==> src/rtl/decode_stage_pkg.sv <==
// Shared constants, FSM encoding and decoded-operand bundle for the RV32I decode stage.
package decode_stage_pkg;

    localparam int XLEN       = 32;
    localparam int REG_ADDR_W = 5;
    localparam int NUM_REGS   = 1 << REG_ADDR_W;

    localparam logic [6:0] OP_REG = 7'b0110011;
    localparam logic [6:0] OP_IMM = 7'b0010011;

    typedef enum logic {
        ST_EMPTY = 1'b0,
        ST_FULL  = 1'b1
    } state_e;

    typedef struct packed {
        logic [6:0]            opcode;
        logic [2:0]            funct3;
        logic [6:0]            funct7;
        logic [REG_ADDR_W-1:0] rd;
        logic [XLEN-1:0]       rs1_value;
        logic [XLEN-1:0]       mux_result;
        logic                  illegal;
    } decode_t;

    // I-type immediate; bits [11:5] keep instr[31:25] so shift-immediates expose funct7.
    function automatic logic [XLEN-1:0] imm_i(input logic [31:0] instr);
        return {{(XLEN-12){instr[31]}}, instr[31:20]};
    endfunction

endpackage

==> src/rtl/decode_stage_regfile.sv <==
// 32 x XLEN register file: two combinational read ports, one synchronous write port, x0 fixed at zero.
module regfile
    import decode_stage_pkg::*;
(
    input  logic                  clk,
    input  logic                  rst,
    input  logic [REG_ADDR_W-1:0] rd_addr_a,
    output logic [XLEN-1:0]       rd_data_a,
    input  logic [REG_ADDR_W-1:0] rd_addr_b,
    output logic [XLEN-1:0]       rd_data_b,
    input  logic                  wr_en,
    input  logic [REG_ADDR_W-1:0] wr_addr,
    input  logic [XLEN-1:0]       wr_data
);

    logic [XLEN-1:0] mem_q [NUM_REGS];

    always_ff @(posedge clk) begin
        if (rst) begin
            for (int i = 0; i < NUM_REGS; i++) begin
                mem_q[i] <= '0;
            end
        end else if (wr_en && (wr_addr != '0)) begin
            mem_q[wr_addr] <= wr_data;
        end
    end

    assign rd_data_a = (rd_addr_a == '0) ? '0 : mem_q[rd_addr_a];
    assign rd_data_b = (rd_addr_b == '0) ? '0 : mem_q[rd_addr_b];

endmodule

==> src/rtl/decode_stage.sv <==
// RV32I decode stage: one-entry valid/ready buffer that decodes R/I-type ALU instructions
// and reads operands from the register file, with writeback-to-read bypass.
module decode_stage
    import decode_stage_pkg::*;
(
    input  logic                  clk,
    input  logic                  rst,
    input  logic                  instr_valid_in,
    input  logic [31:0]           instr_in,
    output logic                  instr_ready_out,
    output logic                  ex_valid_out,
    input  logic                  ex_ready_in,
    output logic [6:0]            opcode_out,
    output logic [2:0]            funct3_out,
    output logic [6:0]            funct7_out,
    output logic [REG_ADDR_W-1:0] rd_out,
    output logic [XLEN-1:0]       rs1_value_out,
    output logic [XLEN-1:0]       mux_result_out,
    output logic                  illegal_out,
    input  logic                  wb_en_in,
    input  logic [REG_ADDR_W-1:0] wb_rd_in,
    input  logic [XLEN-1:0]       wb_data_in
);

    state_e  state_q, state_d;
    decode_t dec_q, dec_d;
    decode_t decoded;

    logic                  transfer;
    logic [REG_ADDR_W-1:0] rs1_addr, rs2_addr;
    logic [XLEN-1:0]       rf_rs1, rf_rs2;
    logic [XLEN-1:0]       rs1_fwd, rs2_fwd;

    assign rs1_addr = instr_in[19:15];
    assign rs2_addr = instr_in[24:20];

    regfile u_regfile (
        .clk       (clk),
        .rst       (rst),
        .rd_addr_a (rs1_addr),
        .rd_data_a (rf_rs1),
        .rd_addr_b (rs2_addr),
        .rd_data_b (rf_rs2),
        .wr_en     (wb_en_in),
        .wr_addr   (wb_rd_in),
        .wr_data   (wb_data_in)
    );

    // A same-cycle writeback wins over the stored value, since the array only updates at the edge.
    assign rs1_fwd = (wb_en_in && (wb_rd_in != '0) && (wb_rd_in == rs1_addr)) ? wb_data_in : rf_rs1;
    assign rs2_fwd = (wb_en_in && (wb_rd_in != '0) && (wb_rd_in == rs2_addr)) ? wb_data_in : rf_rs2;

    assign ex_valid_out    = (state_q == ST_FULL);
    assign instr_ready_out = !ex_valid_out || ex_ready_in;
    assign transfer        = instr_valid_in && instr_ready_out;

    always_comb begin
        decoded         = '0;
        decoded.opcode  = instr_in[6:0];
        decoded.funct3  = instr_in[14:12];
        decoded.funct7  = instr_in[31:25];
        decoded.rd      = instr_in[11:7];
        decoded.illegal = 1'b1;
        case (instr_in[6:0])
            OP_REG: begin
                decoded.illegal    = 1'b0;
                decoded.rs1_value  = rs1_fwd;
                decoded.mux_result = rs2_fwd;
            end
            OP_IMM: begin
                decoded.illegal    = 1'b0;
                decoded.rs1_value  = rs1_fwd;
                decoded.mux_result = imm_i(instr_in);
            end
            default: ;
        endcase
    end

    always_comb begin
        state_d = state_q;
        dec_d   = dec_q;
        if (transfer) begin
            state_d = ST_FULL;
            dec_d   = decoded;
        end else if (ex_ready_in) begin
            state_d = ST_EMPTY;
        end
    end

    always_ff @(posedge clk) begin
        if (rst) begin
            state_q <= ST_EMPTY;
            dec_q   <= '0;
        end else begin
            state_q <= state_d;
            dec_q   <= dec_d;
        end
    end

    assign opcode_out     = dec_q.opcode;
    assign funct3_out     = dec_q.funct3;
    assign funct7_out     = dec_q.funct7;
    assign rd_out         = dec_q.rd;
    assign rs1_value_out  = dec_q.rs1_value;
    assign mux_result_out = dec_q.mux_result;
    assign illegal_out    = dec_q.illegal;

endmodule

==> config.mk <==
export PLATFORM = ihp-sg13g2
export DESIGN_NAME = decode_stage
export DESIGN_NICKNAME = d
export VERILOG_FILES = /design/src/rtl/decode_stage_pkg.sv /design/src/rtl/decode_stage_regfile.sv /design/src/rtl/decode_stage.sv
export SDC_FILE = /design/constraint.sdc
export NUM_CORES = 2
export LEC_CHECK = 0
export ABC_AREA = 1
export BUFFER_PORTS_ARGS = -buffer_cell sg13g2_buf_2
export CAP_MARGIN = 40
export CORE_ASPECT_RATIO = 0.7
export CORE_UTILIZATION = 45
export DETAILED_ROUTE_END_ITERATION = 12
export PLACE_DENSITY_LB_ADDON = 0.05
export RECOVER_POWER = 100
export SETUP_SLACK_MARGIN = 0.5
export SYNTH_ARGS = -nofsm -noshare
export SYNTH_HDL_FRONTEND = slang
export SYNTH_SLANG_ARGS = --single-unit
==> constraint.sdc <==
create_clock -name clk -period 3.6 [get_ports clk]
set_clock_uncertainty 0.2 [all_clocks]
set_input_delay 0.18 -clock clk [delete_from_list [all_inputs] [get_ports clk]]
set_output_delay 0.18 -clock clk [all_outputs]
set_load 0.01 [all_outputs]
---- Word level (Yosys, flattened, before mapping) ----
Memories as Yosys holds them, arrays and structs flattened.
Index checks and enable logic that the tools add are counted.
word-level totals
  word-level logic and storage cells ...... 39
  register bits ........................... 88
  bits in writable memories ............... 1024
  memories ................................ 1
  output and inout port bits .............. 89
memory list
  name             words  width  rd ports  clocked after Yosys merged registers in  write ports  line                        source
  u_regfile.mem_q  32     32     2         0                                        32           decode_stage_regfile.sv:16  logic [XLEN-1:0] mem_q [NUM_REGS];
operators by class
  reductions and logical operators ........ 11
  mux-type cells .......................... 15
  eq/ne operators ......................... 4
operator list
  cell                                                  count
  two-way mux 32 bit                                    5
  case mux 65 bit (2 select lines)                      1
  OR reduction 32 bit                                   1
  equality test 5 bit                                   2
  zero test 5 bit                                       2
  two-way mux 1 bit                                     8
  equality test 7 x 5 -> 1 bit (second input constant)  1
  equality test 7 x 6 -> 1 bit (second input constant)  1
  two-way mux 5 bit                                     1
  nonzero test 5 bit                                    1
  logical AND 1 bit                                     4
  nonzero test 2 bit                                    1
  zero test 1 bit                                       1
  logical OR 1 bit                                      1

---- Longest topological paths before layout ----
  depth after elaboration ................. 7
  mapped depth ............................ 17
  gate-level depth less buffers ........... 13

---- Cells and area by module ----
A second synthesis with hierarchy kept.
second synthesis, totals
  cells, all modules ...................... 8442
  area total of the unflattened synthesis .. 115894.6 um^2
modules (own cells, without submodules)
  module        times used  sequential area each (um^2)  cells each  area each (um^2)
  regfile       1           48596.9                      7772        106398.2
  decode_stage  1           4311.0                       670         9496.3

---- Least setup slack after synthesis ----
Ideal clock, no wire load.
  path type ............................... in2reg
  start point ............................. input port wb_rd_in[1]
  end point ............................... memory u_regfile.mem_q[1][27]
  path buffers ............................ 5
  data arrival time ....................... 1.204 ns
  path slack .............................. 2.070 ns
  data required time ...................... 3.274 ns
  setup time .............................. 0.126 ns
  stages .................................. 14
  cell sequence ........................... buf_8 -> nor2_2 -> buf_8 -> nand2_2 -> nand2_2 -> inv_4 -> nand3b_1 -> buf_4 -> nor3_2 -> a21oi_2 -> buf_8 -> buf_16 -> nand2_2 -> o21ai_1
RTL lines
  item             line                        source
  start, declared  decode_stage.sv:21          input logic [REG_ADDR_W-1:0] wb_rd_in,
  end, declared    decode_stage_regfile.sv:16

---- Worst setup path in the final report ----
  start point ............................. input port wb_rd_in[1]
  end point ............................... register dec_q (netlist bit mux_result_out[3])
between the ends
  longest elaborated chain between the ends .. 5
RTL lines
  item                                  line                source
  nonzero test 5 bit                    decode_stage.sv:51  assign rs2_fwd = (wb_en_in && (wb_rd_in != '0) && (wb_rd_in == rs2_addr)) ? wb_data_in : rf_rs2;
  logical AND 1 bit                     decode_stage.sv:51
  logical AND 1 bit (*)                 decode_stage.sv:51
  two-way mux 32 bit (*)                decode_stage.sv:51
  case mux 65 bit (2 select lines) (*)  decode_stage.sv:64  case (instr_in[6:0])
  end signal, assigned                  decode_stage.sv:93  dec_q <= '0;
  end signal, assigned                  decode_stage.sv:96  dec_q <= dec_d;
  end, declared                         decode_stage.sv:26  decode_t dec_q, dec_d;
Every way passes the cells marked *; elsewhere a longest branch is shown, timed or not.
A chain may end at the register's enable or synchronous reset.

==> impl_metrics.json <==
{
  "max_freq_mhz": 298,
  "cts-buffers-inserted": 184,
  "synth_top_cell_area_share_pct": 44.9,
  "synth_cell_type_count": 30,
  "status": "finished, violations left",
  "remaining_drc_errors": 0,
  "rsz0062_at_grt": "no",
  "leakagePower_nw": 8250,
  "gr-total-overflow": 0,
  "slew_headroom_pct": 61.1,
  "synth_warnings": 1,
  "syn-cell-area_sq_um": 118000,
  "crit_chain": "dlygate4sd3_1 > buf_1 > nor2_1 > nand2_2 > nand2_1 > nor3_1 > nor2_1 > buf_1 > buf_1 > nand3_1 > nand2_1 > nand2_1 > a21oi_1 > dlygate4sd3_1",
  "ant_nets": 0,
  "hold_class": "reg -> reg",
  "ioPinCount": 163,
  "die_y_um": 463,
  "netlist_top_cells_count": "2451 x nand2_1, 1450 x o21ai_1, 1080 x dfrbpq_1",
  "wl_per_cell_um": 38.4,
  "drv_fanout": 1,
  "htreeDepth": 5,
  "clk_path_buf_depth": 4,
  "vias_per_cell": 6.29,
  "grt_pass1_wl_um": 556000,
  "cts_setup_buffers": 0,
  "ir_drop_mv": 19.3,
  "synth_top_cells_by_area": "dfrbpq_1 45%, nand2_1 15%, o21ai_1 11%, nand3_1 4.6%, a21oi_1 4.5%",
  "n_tap_cell": 0,
  "setup_viol": 0,
  "fin_nets": 10500,
  "fin_setup_tns_ns": 0,
  "wl_metal3_um": 200000,
  "clk_latency_ns": 0.45,
  "failed_checks": "fanout limit",
  "synth-simple-area-share_pct": 27.6,
  "gp_congestion": 0.553,
  "synth_xor_area_share_pct": 0.123,
  "crit_type": "in -> reg",
  "synth_cells": 8610,
  "cts_resized": 0,
  "yosysMostFrequentCell": "nand2_1",
  "dp_hpwl_um": 313000,
  "fin_crit_sh_pct": 93.4,
  "coreArea_sq_um": 259000,
  "nFillCells": 15600,
  "n_antenna_cell": 0,
  "grt_use_total_pct": 16.8,
  "finalNonFillerCells": 10400,
  "cellPowerDensity_nw_per_um2": 228,
  "totalPowerFinal_mw": 30.7,
  "cap_violations": 0,
  "reg2regPathDepth": 8,
  "dieArea_sq_um": 299000,
  "hold_depth": 2,
  "synth-compound-area-share_pct": 16.0,
  "yosysSeqAreaShare_pct": 44.9,
  "metal4_length_um": 26600,
  "path_clk_slew_ns": 0.02,
  "critPathCaptureType": "register",
  "synth_comb_area_leader": "simple AND/OR/NAND/NOR gates",
  "layout-drive-gt1-share_pct": 4.10,
  "start_util_pct": 45.5,
  "antenna_found_initial": 2,
  "placedCellCount": 10100,
  "slew_violations": 0,
  "grt_max_degree": 17,
  "cts_root_buf": "buf_16",
  "area_growth_pct": 14.3,
  "period_needed_ns": 3.36,
  "synth_top_area_cell": "dfrbpq_1",
  "whs_ns": 0.0843,
  "die_w_um": 646,
  "worstPathArrival_ns": 3.48,
  "grt_pass1_vias": 63100,
  "cp-start-kind": "input pin",
  "wl_metal2_um": 172000,
  "synth_ff_type": "dfrbpq_1",
  "rows": 112,
  "ys_ff_latch": 1080,
  "slowest_delay_ns": 0.49,
  "portBuffers": 162,
  "syn_avg_cell_area_sq_um": 13.7,
  "tightest_slew_ns": 0.976,
  "crit_slowest_cell": "nor2_1",
  "required_ns": 3.72,
  "drt_pass1_iterations": 7,
  "hold_viol": 0,
  "crit_fanout": 8,
  "via_count": 65600,
  "cts.sinks": 1080,
  "drt_iter0_drc": 4974,
  "synth_mux_area_share_pct": 0.0308,
  "post-route-util_pct": 52.1,
  "cts_tree": "built",
  "routed_wl_um": 401000
}
logic make-up after synthesis:
logic type	count (synthesis)
muxes	2
buffers and inverters	1278
and+or+nand+nor	4168
other	1
AOI/OAI and AO/OA	2071
DFF	1080
xor gates and xnor gates	10
state kept, by name (all words and copies together) (netlist names):
| name | count |
|---|---|
| opcode_out | 7 |
| rd_out | 5 |
| funct3_out | 3 |
| funct7_out | 7 |
| mux_result_out | 32 |
| rs1_value_out | 32 |
| u_regfile.mem_q | 992 |
| ex_valid_out | 1 |
| illegal_out | 1 |
timing repair:
item | CTS | global route
endpoints found under the hold margin | 308 | 0
hold buffers | 101 | 0
endpoints found under the setup margin | 0 | 0
placed cells by master (no fill, tap or decap), types with 5 or more instances in the layout:
| cell type | n |
|---|---|
| nand2_1 | 2491 |
| o21ai_1 | 1450 |
| buf_1 | 1094 |
| dfrbpq_1 | 1080 |
| tiehi | 1080 |
| a21oi_1 | 593 |
| nand3_1 | 591 |
| nor2_1 | 577 |
| inv_1 | 462 |
| buf_16 | 191 |
| nand2b_1 | 180 |
| buf_2 | 153 |
| nor2b_1 | 142 |
| nor3_1 | 110 |
| dlygate4sd3_1 | 101 |
| nand2_2 | 56 |
| a22oi_1 | 27 |
| buf_4 | 11 |
| xnor2_1 | 10 |
| nand3b_1 | 9 |
| buf_8 | 6 |
| inv_2 | 5 |
metal layers:
layer | track usage [%] | part of all wire (%)
Metal2 | 35.2 | 43
Metal3 | 30.8 | 50
Metal4 | 1.23 | 6.6
Metal5 | 0.120 | 0.40
where the power goes:
| group | switching (mW) | internal, mW |
|---|---|---|
| Combinational | 1.83 | 0.597 |
| Sequential | 0.0628 | 16.4 |
| Clock | 4.11 | 7.73 |
| Total | 6.00 | 24.7 |
through the flow:
stage	setup slack, ns	instance area [sq um]
final	0.239	135000
after global routing	0.356	135000
after CTS	0.834	135000
after detailed placement	0.494	125000
after global placement	0.486	125000
after floorplan	2.07	126000
worst max-delay path: cells and delay by family:
kind / cells / cell delay (ns)
AOI/OAI and AO/OA: 1 / 0.06
and+or+nand+nor: 8 / 1.60
buffers and inverters: 5 / 1.63
worst paths after layout:
path | start | end | slack (ns)
hold / removal | opcode_out[6] | opcode_out[6] | 0.08
setup / recovery | wb_rd_in[1] | mux_result_out[3] | 0.24
setup reg to reg | ex_valid_out | rs1_value_out[27] | 1.59
hold reg to reg | opcode_out[6] | opcode_out[6] | 0.08
area by class of cell:
class | count | area (sq um) | share of cell area (%)
multi-input cells | 6251 | 51400 | 38.2
clock buffers | 191 | 8660 | 6.43
repair buffers | 1365 | 11300 | 8.37
tie cells | 1080 | 7840 | 5.82
inverters | 469 | 2570 | 1.91
flip-flops and latches | 1080 | 52900 | 39.3
Note: power is estimated with default switching activity, not from simulation.
